## src/rtl/sum_uart_tx.sv

```systemverilog
// Buffers 4-bit adder sums in a small FIFO and serialises each word as
// start / data LSB-first / optional even parity / stop on a single pin.
module sum_uart_tx #(
  parameter int unsigned DATA_W       = 4,
  parameter int unsigned FIFO_DEPTH   = 4,
  parameter int unsigned CLKS_PER_BIT = 4,
  parameter int unsigned PARITY_EN    = 1
) (
  input  logic                                clk,
  input  logic                                rst,
  input  logic [DATA_W-1:0]                   in_data,
  input  logic                                in_valid,
  output logic                                in_ready,
  input  logic                                clr_ovf,
  output logic                                tx,
  output logic                                tx_busy,
  output logic [$clog2(FIFO_DEPTH+1)-1:0]     fifo_count,
  output logic                                overflow
);

  localparam int unsigned CW = $clog2(FIFO_DEPTH + 1);
  localparam int unsigned PW = $clog2(FIFO_DEPTH);
  localparam int unsigned BW = (CLKS_PER_BIT > 1) ? $clog2(CLKS_PER_BIT) : 1;
  localparam int unsigned IW = (DATA_W > 1) ? $clog2(DATA_W) : 1;

  localparam logic [CW-1:0] FULL     = CW'(FIFO_DEPTH);
  localparam logic [BW-1:0] BIT_LAST = BW'(CLKS_PER_BIT - 1);
  localparam logic [IW-1:0] IDX_LAST = IW'(DATA_W - 1);

  typedef enum logic [2:0] {IDLE, START, DATA, PARITY, STOP} state_t;

  state_t              state, state_next;
  logic [DATA_W-1:0]   mem [FIFO_DEPTH];
  logic [PW-1:0]       wr_ptr, rd_ptr;
  logic                push, drop, pop;
  logic [DATA_W-1:0]   shreg, shreg_next;
  logic                par, par_next;
  logic [BW-1:0]       bit_cnt, bit_cnt_next;
  logic [IW-1:0]       idx, idx_next;
  logic                tx_next;
  logic                bit_last;

  assign in_ready = (fifo_count != FULL);
  assign push     = in_valid && in_ready;
  assign drop     = in_valid && !in_ready;
  assign bit_last = (bit_cnt == BIT_LAST);

  always_ff @(posedge clk) begin
    if (push) mem[wr_ptr] <= in_data;
  end

  always_ff @(posedge clk) begin
    if (rst) begin
      wr_ptr     <= '0;
      rd_ptr     <= '0;
      fifo_count <= '0;
      overflow   <= 1'b0;
    end else begin
      if (push) wr_ptr <= wr_ptr + 1'b1;
      if (pop)  rd_ptr <= rd_ptr + 1'b1;
      case ({push, pop})
        2'b10:   fifo_count <= fifo_count + 1'b1;
        2'b01:   fifo_count <= fifo_count - 1'b1;
        default: fifo_count <= fifo_count;
      endcase
      if (drop)         overflow <= 1'b1;
      else if (clr_ovf) overflow <= 1'b0;
    end
  end

  always_ff @(posedge clk) begin
    if (rst) begin
      state   <= IDLE;
      tx      <= 1'b1;
      tx_busy <= 1'b0;
      shreg   <= '0;
      par     <= 1'b0;
      bit_cnt <= '0;
      idx     <= '0;
    end else begin
      state   <= state_next;
      tx      <= tx_next;
      tx_busy <= (state_next != IDLE);
      shreg   <= shreg_next;
      par     <= par_next;
      bit_cnt <= bit_cnt_next;
      idx     <= idx_next;
    end
  end

  always_comb begin
    state_next = state;
    pop        = 1'b0;
    shreg_next = shreg;
    par_next   = par;
    idx_next   = idx;

    case (state)
      IDLE: begin
        if (fifo_count != '0) begin
          pop        = 1'b1;
          state_next = START;
        end
      end
      START: begin
        if (bit_last) state_next = DATA;
      end
      DATA: begin
        if (bit_last) begin
          shreg_next = shreg >> 1;
          idx_next   = idx + 1'b1;
          if (idx == IDX_LAST) state_next = (PARITY_EN != 0) ? PARITY : STOP;
        end
      end
      PARITY: begin
        if (bit_last) state_next = STOP;
      end
      STOP: begin
        if (bit_last) begin
          if (fifo_count != '0) begin
            pop        = 1'b1;
            state_next = START;
          end else begin
            state_next = IDLE;
          end
        end
      end
      default: state_next = IDLE;
    endcase

    if (pop) begin
      shreg_next = mem[rd_ptr];
      par_next   = ^mem[rd_ptr];
    end
    if (state != DATA) idx_next = '0;

    // bit_cnt restarts on every bit boundary, including STOP->START re-entry
    if (state == IDLE || bit_last || state_next != state) bit_cnt_next = '0;
    else                                                   bit_cnt_next = bit_cnt + 1'b1;

    // tx is the registered image of the state being entered on this edge
    case (state_next)
      START:   tx_next = 1'b0;
      DATA:    tx_next = shreg_next[0];
      PARITY:  tx_next = par_next;
      default: tx_next = 1'b1;
    endcase
  end

endmodule

```

## config.mk

```make
export PLATFORM = asap7
export DESIGN_NAME = sum_uart_tx
export DESIGN_NICKNAME = d
export VERILOG_FILES = /design/src/rtl/sum_uart_tx.sv
export SDC_FILE = /design/constraint.sdc
export NUM_CORES = 1
export LEC_CHECK = 0
export ABC_AREA = 1
export BUFFER_PORTS_ARGS = -buffer_cell BUFx2_ASAP7_75t_R
export CAP_MARGIN = 20
export CORE_ASPECT_RATIO = 1.5
export CORE_MARGIN = 1
export CORE_UTILIZATION = 40
export CORNER = BC
export CTS_BUF_LIST = BUFx4_ASAP7_75t_R BUFx8_ASAP7_75t_R BUFx16f_ASAP7_75t_R
export DETAILED_ROUTE_END_ITERATION = 7
export MAX_ROUTING_LAYER = M5
export PLACE_DENSITY = 0.68
export SETUP_SLACK_MARGIN = 10.0
export SYNTH_ARGS = -nofsm -noshare
export SYNTH_HDL_FRONTEND = slang
export SYNTH_SLANG_ARGS = --single-unit
```

## constraint.sdc

```tcl
# times in ps, capacitances in fF
create_clock -name clk -period 570 [get_ports clk]
set_input_delay 57 -clock clk [delete_from_list [all_inputs] [get_ports clk]]
set_output_delay 57 -clock clk [all_outputs]
set_load 2 [all_outputs]
```

## asap7_excerpts/config.mk

```make
# Some lines of asap7/config.mk
# The design's config.mk overrides what is set with ?=.
export DONT_USE_CELLS          = *x1p*_ASAP7* *xp*_ASAP7*
export DONT_USE_CELLS          += SDF* ICG*
export IO_PLACER_H             ?= M4
export IO_PLACER_V             ?= M5
export MIN_ROUTING_LAYER       ?= M2
export MIN_CLK_ROUTING_LAYER   ?= M4
export MAX_ROUTING_LAYER       ?= M7
```

## asap7_excerpts/tech.lef

```lef
# Some lines of asap7/lef/asap7_tech_1x_201209.lef
LAYER M1
  TYPE ROUTING ;
  DIRECTION VERTICAL ;
  PITCH 0.036 ;
  WIDTH 0.018 ;
END M1
LAYER M2
  TYPE ROUTING ;
  DIRECTION HORIZONTAL ;
  WIDTH 0.018 ;
  PITCH 0.045 0.036 ;
END M2
LAYER M3
  TYPE ROUTING ;
  DIRECTION VERTICAL ;
  PITCH 0.036 ;
  WIDTH 0.018 ;
END M3
LAYER M4
  TYPE ROUTING ;
  DIRECTION HORIZONTAL ;
  PITCH 0.048 ;
  WIDTH 0.024 ;
END M4
LAYER M5
  TYPE ROUTING ;
  DIRECTION VERTICAL ;
  PITCH 0.048 ;
  WIDTH 0.024 ;
END M5
LAYER M6
  TYPE ROUTING ;
  DIRECTION HORIZONTAL ;
  PITCH 0.064 ;
  WIDTH 0.032 ;
END M6
LAYER M7
  TYPE ROUTING ;
  DIRECTION VERTICAL ;
  PITCH 0.064 ;
  WIDTH 0.032 ;
  TYPE ROUTING ;
  DIRECTION VERTICAL ;
END M7
# Some lines of asap7/lef/asap7sc7p5t_28_R_1x_220121a.lef
SITE asap7sc7p5t
  CLASS CORE ;
  SIZE 0.054 BY 0.270 ;
END asap7sc7p5t
```

## asap7_excerpts/setRC.tcl

```tcl
# Some lines of asap7/setRC.tcl
# kohm/um and fF/um, for estimates until the routed wires are extracted.
set_layer_rc -layer M2 -resistance 4.62311E-02 -capacitance 1.84542E-01
set_layer_rc -layer M3 -resistance 3.63251E-02 -capacitance 1.53955E-01
set_layer_rc -layer M4 -resistance 2.03083E-02 -capacitance 1.89434E-01
set_layer_rc -layer M5 -resistance 1.93005E-02 -capacitance 1.71593E-01
set_layer_rc -layer M6 -resistance 1.18619E-02 -capacitance 1.76146E-01
set_layer_rc -layer M7 -resistance 1.25311E-02 -capacitance 1.47030E-01
set_wire_rc -signal -resistance 3.23151E-02 -capacitance 1.73323E-01
set_wire_rc -clock -resistance 5.13971E-02 -capacitance 1.44549E-01
```

## asap7_excerpts/cells.lib

```liberty
/* An excerpt, not the whole library; the values are those that the flow read. It holds, for a
   selection of cell families, the type with the most total area after synthesis of the first run.
   Some cells of the worst setup path after layout of the first run are included. Some of that
   path's arcs have their delay table, in full. Units and nominal conditions, the same in each file,
   are given once. Other cells, attributes and tables are omitted. */
/* asap7/lib/NLDM/asap7sc7p5t_OA_RVT_FF_nldm_211120.lib.gz */
library (asap7sc7p5t_OA_RVT_FF_nldm_211120) {
  delay_model : table_lookup;
  capacitive_load_unit (1,ff);
  leakage_power_unit : "1pW";
  time_unit : "1ps";
  voltage_unit : "1V";
  input_threshold_pct_fall : 50;
  input_threshold_pct_rise : 50;
  nom_temperature : 0;
  nom_voltage : 0.77;
  output_threshold_pct_fall : 50;
  output_threshold_pct_rise : 50;
  slew_lower_threshold_pct_fall : 10;
  slew_lower_threshold_pct_rise : 10;
  slew_upper_threshold_pct_fall : 90;
  slew_upper_threshold_pct_rise : 90;
  operating_conditions (PVT_0P77V_0C) {
    process : 1;
    temperature : 0;
    voltage : 0.77;
  }
  lu_table_template (delay_template_7x7_x1) {
    variable_1 : input_net_transition;
    variable_2 : total_output_net_capacitance;
  }
  cell (OA21x2_ASAP7_75t_R) {
    area : 0.10206;
    leakage_power () {
      value : 118.393;
    }
    pin (Y) {
      direction : output;
      function : "(A1 * B) + (A2 * B)";
    }
    pin (A1) {
      direction : input;
      capacitance : 0.618357;
    }
    pin (A2) {
      direction : input;
      capacitance : 0.64849;
    }
    pin (B) {
      direction : input;
      capacitance : 0.636321;
    }
  }
  cell (OAI21x1_ASAP7_75t_R) {
    area : 0.11664;
    pin (Y) {
      direction : output;
      function : "(!A1 * !A2) + (!B)";
      timing () {
        related_pin : "A2";
        timing_sense : negative_unate;
        timing_type : combinational;
        cell_fall (delay_template_7x7_x1) {
          index_1 ("5, 10, 20, 40, 80, 160, 320");
          index_2 ("0.72, 1.44, 2.88, 5.76, 11.52, 23.04, 46.08");
          values ( \
            "6.1407, 7.62529, 10.5357, 16.291, 27.7669, 50.6991, 96.5487", \
            "7.03989, 8.62288, 11.5487, 17.3292, 28.7951, 51.7664, 97.5718", \
            "8.36556, 10.1542, 13.3661, 19.3591, 30.8321, 53.7934, 99.5353", \
            "10.1684, 12.3779, 16.1787, 22.8269, 34.9538, 57.8568, 103.512", \
            "12.2802, 15.118, 19.957, 28.0669, 41.8763, 65.9036, 111.606", \
            "14.4928, 18.3007, 24.6923, 35.2034, 52.0272, 79.6169, 127.832", \
            "16.2646, 21.3055, 29.7408, 43.5864, 65.4117, 99.0525, 155.253" \
          );
        }
      }
    }
    pin (A1) {
      direction : input;
      capacitance : 1.23921;
    }
    pin (A2) {
      direction : input;
      capacitance : 1.07892;
    }
    pin (B) {
      direction : input;
      capacitance : 1.37889;
    }
  }
}
/* asap7/lib/NLDM/asap7sc7p5t_SIMPLE_RVT_FF_nldm_211120.lib.gz */
library (asap7sc7p5t_SIMPLE_RVT_FF_nldm_250407) {
  lu_table_template (delay_template_7x7) {
    variable_1 : input_net_transition;
    variable_2 : total_output_net_capacitance;
  }
  cell (NAND2x1_ASAP7_75t_R) {
    area : 0.08748;
    cell_leakage_power : 73.0228;
    leakage_power () {
      value : 73.0228;
    }
    pin (Y) {
      direction : output;
      function : "(!A) + (!B)";
    }
    pin (A) {
      direction : input;
      capacitance : 1.07898;
    }
    pin (B) {
      direction : input;
      capacitance : 1.08055;
    }
  }
  cell (NOR2x1_ASAP7_75t_R) {
    area : 0.08748;
    cell_leakage_power : 45.8729;
    leakage_power () {
      value : 45.8729;
    }
    pin (Y) {
      direction : output;
      function : "(!A * !B)";
      timing () {
        related_pin : "A";
        timing_sense : negative_unate;
        timing_type : combinational;
        cell_fall (delay_template_7x7) {
          index_1 ("5, 10, 20, 40, 80, 160, 320");
          index_2 ("0.72, 1.44, 2.88, 5.76, 11.52, 23.04, 46.08");
          values ( \
            "6.96654, 8.75091, 12.1944, 18.948, 32.341, 59.0431, 112.399", \
            "8.47459, 10.2766, 13.7406, 20.5226, 33.9263, 60.629, 113.963", \
            "10.7685, 13.0528, 16.8839, 23.7075, 37.1277, 63.8568, 117.242", \
            "13.8616, 16.8677, 21.8466, 29.9675, 43.6113, 70.3589, 123.718", \
            "18.0619, 21.9238, 28.4973, 39.1519, 55.9191, 83.3349, 136.721", \
            "23.8376, 28.8276, 37.3514, 51.4132, 73.4674, 107.691, 162.808", \
            "31.9482, 38.4618, 49.5851, 67.7862, 96.8577, 141.957, 211.3" \
          );
        }
      }
    }
    pin (A) {
      direction : input;
      capacitance : 1.08944;
    }
    pin (B) {
      direction : input;
      capacitance : 1.10419;
    }
  }
}
/* asap7/lib/NLDM/asap7sc7p5t_SEQ_RVT_FF_nldm_220123.lib */
library (asap7sc7p5t_SEQ_RVT_FF_nldm_220123) {
  cell (DFFHQNx1_ASAP7_75t_R) {
    area : 0.2916;
    leakage_power () {
      value : 150.698;
    }
    pin (QN) {
      direction : output;
      function : "IQN";
    }
    pin (CLK) {
      direction : input;
      capacitance : 0.52201;
    }
    pin (D) {
      direction : input;
      capacitance : 0.62135;
    }
    ff (IQN,IQNN) {
      clocked_on : "CLK";
      next_state : "!D";
    }
  }
}
```

Use of the excerpt's cells after synthesis of the first run.
Cells by type: DFFHQNx1 (number 40, total area 11.664 µm²); NOR2x1 (number 36, total area 3.149 µm²); NAND2x1 (number 27, total area 2.362 µm²); OA21x2 (number 23, total area 2.347 µm²); OAI21x1 (number 14, total area 1.633 µm²); other types (21) (number 89, total area 8.019 µm²); all cells (number 229, total area 29.175 µm²).

Worst setup path after layout of the first run, arc by arc. Loads are pin plus wire capacitance. Wire resistance can move a delay away from a plain table lookup.

Path type: register to register. Clock arrival at the launching flip-flop: 41.8 ps.

Arc by arc: DFFHQNx1 (timing arc CLK to QN, edge in and out rise to fall, wire delay to the input 0.0 ps, input slew 18.1 ps, load 13.41 fF, arc delay 72.2 ps, arrival at the output 114.0 ps); INVx6 (timing arc A to Y, edge in and out fall to rise, wire delay to the input 2.5 ps, input slew 78.9 ps, load 9.61 fF, arc delay 20.9 ps, arrival at the output 137.3 ps); NOR2x1 (timing arc B to Y, edge in and out rise to fall, wire delay to the input 0.6 ps, input slew 27.9 ps, load 1.15 fF, arc delay 11.4 ps, arrival at the output 149.4 ps); NOR2x1 (timing arc A to Y, edge in and out fall to rise, wire delay to the input 0.1 ps, input slew 13.7 ps, load 1.10 fF, arc delay 9.8 ps, arrival at the output 159.2 ps); NOR2x1 (timing arc A to Y, edge in and out rise to fall, wire delay to the input 0.1 ps, input slew 13.6 ps, load 2.44 fF, arc delay 13.7 ps, arrival at the output 173.0 ps); XNOR2x1 (timing arc A to Y, edge in and out fall to fall, wire delay to the input 0.2 ps, input slew 17.5 ps, load 1.76 fF, arc delay 18.8 ps, arrival at the output 192.0 ps); XOR2x1 (timing arc A to Y, edge in and out fall to fall, wire delay to the input 0.1 ps, input slew 14.0 ps, load 1.25 fF, arc delay 19.1 ps, arrival at the output 211.3 ps); OAI21x1 (timing arc A2 to Y, edge in and out fall to rise, wire delay to the input 0.1 ps, input slew 11.8 ps, load 1.77 fF, arc delay 11.9 ps, arrival at the output 223.3 ps); OAI21x1 (timing arc A2 to Y, edge in and out rise to fall, wire delay to the input 0.1 ps, input slew 17.8 ps, load 2.26 fF, arc delay 11.6 ps, arrival at the output 235.0 ps); NAND2x2 (timing arc B to Y, edge in and out fall to rise, wire delay to the input 0.2 ps, input slew 17.6 ps, load 0.72 fF, arc delay 8.3 ps, arrival at the output 243.5 ps).

Arrival: 243.6 ps. Required time: 604.1 ps. Setup slack: 360.5 ps.

==> impl_summary.log, run 1 <==
INFO  metric status = complete, no violations
INFO  metric power.switching = 0.000170 W
INFO  metric setup_viol = 0
INFO  metric netlist_instances = 229
INFO  metric max_slew.worst_pin.slew = 89.8 ps
INFO  metric grt_pass1_wl = 678 um
INFO  metric die_area = 112 sq um
INFO  metric start_util = 0.411
INFO  metric finalMaxSlewViolations = 0
INFO  metric max_cap_violations = 0
INFO  metric min_from = in_data[0]
INFO  metric crit_path_end = tx
INFO  metric post-route-min-period = 209 ps
INFO  metric reg2reg_setup_slack = 361 ps
INFO  metric power.static_leakage = 19.9 nW
INFO  metric yosys-top-cells-count = DFFHQNx1_ASAP7_75t_R (40), NOR2x1_ASAP7_75t_R (36), NAND2x1_ASAP7_75t_R (27)
INFO  metric top_layer_used = M5
INFO  metric io_buffers = 14
INFO  metric drt_pass1_iterations = 2
INFO  metric fp.dieH = 12.5 um
INFO  metric cp-end-kind = flop
INFO  metric fin_util = 0.465
INFO  metric m4_routed_wl = 12 um
INFO  metric syn_avg_cell_area = 0.127 sq um
INFO  metric worst_setup_hold_path_clk_slew = 18 ps
INFO  metric floorplan.core_area = 70.9 sq um
INFO  metric ys_top_cells_by_area = DFFHQNx1_ASAP7_75t_R (40%), NOR2x1_ASAP7_75t_R (11%), NAND2x1_ASAP7_75t_R (8.1%)
INFO  metric worstSkewPairLatency = 42 ps
INFO  metric dr_wl_m3 = 219 um
INFO  metric post-synth-top-area-cell = DFFHQNx1_ASAP7_75t_R
INFO  metric criticalPathCategory = reg -> reg
INFO  metric post-route-drc-count = 0
INFO  metric power.total = 0.000479 W
INFO  metric hold_path.class = in -> reg
INFO  metric mappedNetlistNets = 237
INFO  metric grt_setup_unrepaired = no
INFO  metric data_required_time_of_the_worst_path = 604 ps
INFO  metric cts-resized-gates = 0
INFO  metric clock_sink_count = 40
INFO  metric peakVddDrop = 3.12 mV
INFO  metric layout_nets = 253
INFO  metric p_comb_frac = 0.429
INFO  metric grt_pass1_vias = 1669
INFO  metric power.density_cell_area = 14500 mW/mm^2
INFO  metric dpl.hpwl = 313 um
INFO  metric part_of_the_power_in_registers = 0.395
INFO  metric seq_area_frac_synth = 0.400
INFO  metric clock.fmax = 4770 MHz
INFO  metric synth-main-ff-cell = DFFHQNx1_ASAP7_75t_R
INFO  metric placement_rows = 38
INFO  metric setup.worst_path.start_class = flop
INFO  metric all_layer_gr_usage = 0.0617
INFO  metric drt_iter0_drc = 10
INFO  metric worstPathArrival = 244 ps
INFO  metric ctsHoldBuffers = 0
INFO  metric synthDominantCellAreaShare = 0.400
INFO  metric synth_warnings = 1
INFO  metric postCtsSetupBuffers = 0
INFO  metric period_share = 0.368
INFO  metric clock_skews = 3.11 ps
INFO  metric postRouteAntennaNets = 0
INFO  metric timing.max_slew.rel_slack = 0.719
INFO  metric wl_m2 = 149 um
INFO  metric postSynth.asyncResetShare = 0
INFO  metric gpl.final_weighted_congestion = 0.532
INFO  metric ff2ff_path_depth = 9
INFO  metric via_per_inst = 5.27
INFO  metric floorplan.io_pins = 15
INFO  metric r2r-end = tx
INFO  metric crit_fanout = 9
INFO  metric mappedNetlistArea = 29.2 sq um
INFO  metric h_tree_depth = 2
INFO  metric intPower = 0.000309 W
INFO  metric hold_slack = 31.7 ps
INFO  metric grt.overflow.total = 0
INFO  metric synth_cell_type_count = 26
INFO  metric antennaDiodeCount = 0
INFO  metric buffer_levels_on_the_longest_clock_path = 2
INFO  metric via_count = 1696
INFO  metric post_route_cells_drive_above_1_share = 0.317
INFO  metric fin_setup_tns = 0 ps
INFO  metric routedWlPerCell = 1.23 um
INFO  metric ys_seq_elements = 40
INFO  metric tritoncts = done
INFO  metric power.share.switching = 0.354
INFO  metric pwr-share-clk = 0.176
INFO  metric finalHoldViolCount = 0
INFO  metric synthMostInstantiatedCell = DFFHQNx1_ASAP7_75t_R
INFO  metric cts-buffers-inserted = 5
INFO  metric clock_tree.root_cell = BUFx4_ASAP7_75t_R
INFO  metric area_growth_syn_to_layout = 13.0%
INFO  metric route.final.wire_length = 395 um
INFO  metric floorplan.die.width = 8.97 um
INFO  metric layout.filler_cells = 388
INFO  metric grt_max_degree = 13
-- per-stage QoR --
step | setup WS [ps] | std cells | cell area (sq um)
finish | 361 | 322 | 33.0
detailed placement | 358 | 314 | 31.9
global placement | 362 | 314 | 31.9
floorplan | 380 | 229 | 29.2
CTS | 361 | 322 | 33.0
global route | 354 | 322 | 33.0
-- worst max-delay path, stage by stage, from the launching register on --
cell and delay, ps:
DFFHQNx1_ASAP7_75t_R 72, INVx6_ASAP7_75t_R 21, NOR2x1_ASAP7_75t_R 11, NOR2x1_ASAP7_75t_R 10, NOR2x1_ASAP7_75t_R 14, XNOR2x1_ASAP7_75t_R 19
XOR2x1_ASAP7_75t_R 19, OAI21x1_ASAP7_75t_R 12, OAI21x1_ASAP7_75t_R 12, NAND2x2_ASAP7_75t_R 8
-- cell usage in the layout (no fill, tap or decap), drive strengths merged, types with 5 or more instances in the layout --
cell,instances
DFFHQN,40
BUF,22
OAI21,14
AND3,7
OA21,23
AND2,12
NAND2,34
AO21,12
AOI21,5
NOR2,38
INV,29
-- flip-flops by register name (all words and copies together) (netlist names), named ones only --
signal	flops
shreg	4
bit_cnt	2
wr_ptr	2
rd_ptr	2
tx_busy	1
idx	2
overflow	1
tx	1
state	3
fifo_count	3
mem	16
par	1
-- worst min path at each step --
stage                      endpoint  slack (ps)  cells past startpoint
after floorplan              idx[0]          43                      2
after global placement       idx[0]          44                      2
after detailed placement     idx[0]          45                      2
after CTS                 mem[1][3]          31                      2
after global routing      mem[3][2]          30                      2
final                     mem[3][0]          32                      2
-- logic make-up after synthesis --
kind of cell | count (synthesis) | share of synthesized area
AND/OR/NAND/NOR | 93 | 0.297
buffers and inverters | 34 | 0.0695
XOR/XNOR | 4 | 0.0230
AO/OA/AOI/OAI | 58 | 0.210
flip-flops | 40 | 0.400
-- metal layers --
layer	up-vias	GRT usage
M7	-	-
M6	0	-
M5	0	0.0173
M4	14	0.0147
M3	42	0.110
M2	888	0.0849
M1	752	-
-- power by group through the flow --
stage	registers [W]	logic (W)	clock network [W]
2_1_floorplan	0.000185	0.000203	0
3_3_place_gp	0.000194	0.000205	0
3_5_place_dp	0.000194	0.000207	0
4_1_cts	0.000189	0.000207	0.0000858
5_1_grt	0.000191	0.000216	0.0000886
6_report	0.000189	0.000205	0.0000844
-- area by class of cell --
type                       count  area [sq um]  share of cell area
sequential                    40          11.7               0.354
inverter                      29          1.47              0.0447
timing repair buffer          14          1.02              0.0310
tap                           76          2.22              0.0672
clock buffer                   8          1.11              0.0336
multi-input combinational    155          15.5               0.470
Note: power is estimated with default switching activity, not from simulation.
==> run 2, diff against run 1 <==
Clock period 570 ps to 215 ps, I/O delays scaled along.
==> run 2 against run 1 <==
  * Clock skew down 0.28 ps
  * Global-route usage up 0.39 points
  * Worst setup slack worse by 340 ps
  * Fmax up 9.4%
  * Power rose to 2.5 times the previous value
  * Register-to-register slack worse by 340 ps
  * Clock-buffer cell count down 2
==> impl_summary.log, run 2 (same netlist as run 1, synthesis figures left out) <==
INFO  metric floorplan.core_area = 70.9 sq um (unchanged)
INFO  metric clock.fmax = 5220 MHz (was 4770 MHz)
INFO  metric layout.cells.most_common_list = DFFHQNx1_ASAP7_75t_R (40), NOR2x1_ASAP7_75t_R (36), NAND2x1_ASAP7_75t_R (27) (unchanged)
INFO  metric max_cap_violations = 0 (unchanged)
INFO  metric placedInstanceArea = 32.0 sq um (was 31.9 sq um)
INFO  metric timing.max_slew.rel_slack = 0.795 (was 0.719)
INFO  metric start_util = 0.411 (unchanged)
INFO  metric hold_path.class = in -> reg (unchanged)
INFO  metric cts-resized-gates = 0 (unchanged)
INFO  metric post_route_cells_drive_above_1_share = 0.336 (was 0.317)
INFO  metric worst_setup_hold_path_clk_slew = 18 ps (about the same)
INFO  metric drt_iter0_drc = 19 (was 10)
INFO  metric max_slew.worst_pin.slew = 65.6 ps (was 89.8 ps)
INFO  metric status = complete, no violations (unchanged)
INFO  metric peakVddDrop = 6.88 mV (was 3.12 mV)
INFO  metric area_growth_syn_to_layout = 13.6% (was 13.0%)
INFO  metric layout.filler_cells = 385 (was 388)
INFO  metric power.density_cell_area = 36500 mW/mm^2 (was 14500 mW/mm^2)
INFO  metric fin_setup_tns = 0 ps (unchanged)
INFO  metric io_buffers = 14 (unchanged)
INFO  metric layout_nets = 261 (was 253)
INFO  metric placed_cells = 316 (was 314)
INFO  metric flip_flop_count_of_the_largest_register_after_layout = 16 (unchanged)
INFO  metric floorplan.io_pins = 15 (unchanged)
INFO  metric route.final.wire_length = 408 um (was 395 um)
INFO  metric top_layer_used = M5 (unchanged)
INFO  metric placement_rows = 38 (unchanged)
INFO  metric biggestRegsByFlops = mem: 16 flops, shreg: 4 flops (unchanged)
INFO  metric grt_setup_unrepaired = no (unchanged)
INFO  metric post-route-min-period = 191 ps (was 209 ps)
INFO  metric final_cell_area = 33.1 sq um (was 33.0 sq um)
INFO  metric data_required_time_of_the_worst_path = 248 ps (was 604 ps)
INFO  metric die_area = 112 sq um (unchanged)
INFO  metric m4_routed_wl = 15 um (was 12 um)
INFO  metric setup.worst_path.start_class = flop (unchanged)
INFO  metric worstSkewPairLatency = 42 ps (about the same)
INFO  metric worstPathArrival = 225 ps (was 244 ps)
INFO  metric fp.dieH = 12.5 um (unchanged)
INFO  metric h_tree_depth = 2 (unchanged)
INFO  metric gpl.final_weighted_congestion = 0.546 (was 0.532)
INFO  metric finalMaxSlewViolations = 0 (unchanged)
INFO  metric clock_tree.root_cell = BUFx4_ASAP7_75t_R (unchanged)
INFO  metric multi_input_combinational_cell_area = 15.5 sq um (unchanged)
INFO  metric finalHoldViolCount = 0 (unchanged)
INFO  metric cp-end-kind = flop (unchanged)
INFO  metric buffer_levels_on_the_longest_clock_path = 2 (unchanged)
INFO  metric floorplan.die.width = 8.97 um (unchanged)
INFO  metric setup_viol = 0 (unchanged)
INFO  metric grt_max_degree = 13 (unchanged)
INFO  metric grt_pass1_vias = 1782 (was 1669)
INFO  metric dpl.hpwl = 318 um (was 313 um)
INFO  metric fin_cells = 329 (was 322)
INFO  metric registers.top_by_ff_count = mem (unchanged)
INFO  metric dr_wl_m3 = 220 um (was 219 um)
INFO  metric antennaDiodeCount = 0 (unchanged)
INFO  metric cts-buffers-inserted = 5 (unchanged)
INFO  metric clock_skews = 2.83 ps (was 3.11 ps)
INFO  metric tritoncts = done (unchanged)
INFO  metric period_share = 0.890 (was 0.368)
INFO  metric layout.area.seq = 11.7 sq um (unchanged)
INFO  metric routedWlPerCell = 1.24 um (was 1.23 um)
INFO  metric wl_m2 = 156 um (was 149 um)
INFO  metric crit_fanout = 5 (was 9)
INFO  metric power.static_leakage = 19.9 nW (about the same)
INFO  metric criticalPathCategory = reg -> reg (unchanged)
INFO  metric via_count = 1755 (was 1696)
INFO  metric power.total = 0.00121 W (was 0.000479 W)
INFO  metric postRouteAntennaNets = 0 (unchanged)
INFO  metric via_per_inst = 5.33 (was 5.27)
INFO  metric grt_pass1_wl = 725 um (was 678 um)
INFO  metric drt_pass1_iterations = 2 (unchanged)
INFO  metric post-route-drc-count = 0 (unchanged)
INFO  metric grt.overflow.total = 0 (unchanged)
INFO  metric clock_sink_count = 40 (unchanged)
INFO  metric all_layer_gr_usage = 0.0656 (was 0.0617)
INFO  metric mostFrequentLayoutCell = DFFHQNx1_ASAP7_75t_R (unchanged)
run 2: changes by cell type in the layout (fill, tap and decap cells not counted), sizes merged:
cell  previous run  this run
BUF             22        28
INV             29        30
run 2: final timing paths:
path,startpoint,endpoint,slack [ps],cells after the start
max,flop,tx,24,9
min,in_valid,overflow,8,3
max reg2reg,flop,tx,24,9
min reg2reg,idx[0],idx[0],45,2
run 2: cell type report:
type	count	share of cell area
well taps	76	0.0669
clock inverters	1	0.00176
inverters	29	0.0444
multi-input cells	155	0.467
repair buffers	22	0.0493
clock buffers	6	0.0185
flip-flops and latches	40	0.352
run 2: report_power, final:
| part | leakage [nW] | switching, W | internal (W) |
|---|---|---|---|
| sequential | 6.15 | 0.0000654 | 0.000424 |
| clock | 0.489 | 0.0000888 | 0.0000684 |
| combinational | 13.2 | 0.000293 | 0.000270 |
run 2: worst max-delay path, cell delays in order, from the launching register on:
cell and delay (ps):
DFFHQNx1_ASAP7_75t_R 59, INVx3_ASAP7_75t_R 19, OAI21x1_ASAP7_75t_R 11, NOR2x1_ASAP7_75t_R 9
NOR2x1_ASAP7_75t_R 10, XOR2x2_ASAP7_75t_R 22, XOR2x1_ASAP7_75t_R 18, OAI21x1_ASAP7_75t_R 12
OAI21x1_ASAP7_75t_R 12, NAND2x2_ASAP7_75t_R 8
run 2: routing by layer:
layer / GRT usage / vias up
M5: 0.0158 / 0
M1: - / 768
M3: 0.114 / 47
M6: - / 0
M4: 0.0162 / 14
M2: 0.0960 / 926
M7: - / -
run 2: what timing repair did:
item / CTS / global route
hold buffers: 6 / 0
endpoints found under the hold margin: 20 / 0
setup buffers: 0 / 0
run 2: per-stage QoR:
| step | util | hold slack [ps] | setup slack (ps) |
|---|---|---|---|
| final | 0.467 | 8.30 | 23.6 |
| after global routing | 0.467 | 6.49 | 17.4 |
| after CTS | 0.467 | 7.79 | 24.7 |
| after detailed placement | 0.452 | 42.3 | 21.9 |
| after global placement | 0.452 | 42.4 | 23.9 |
| after floorplan | - | 27.1 | 25.3 |
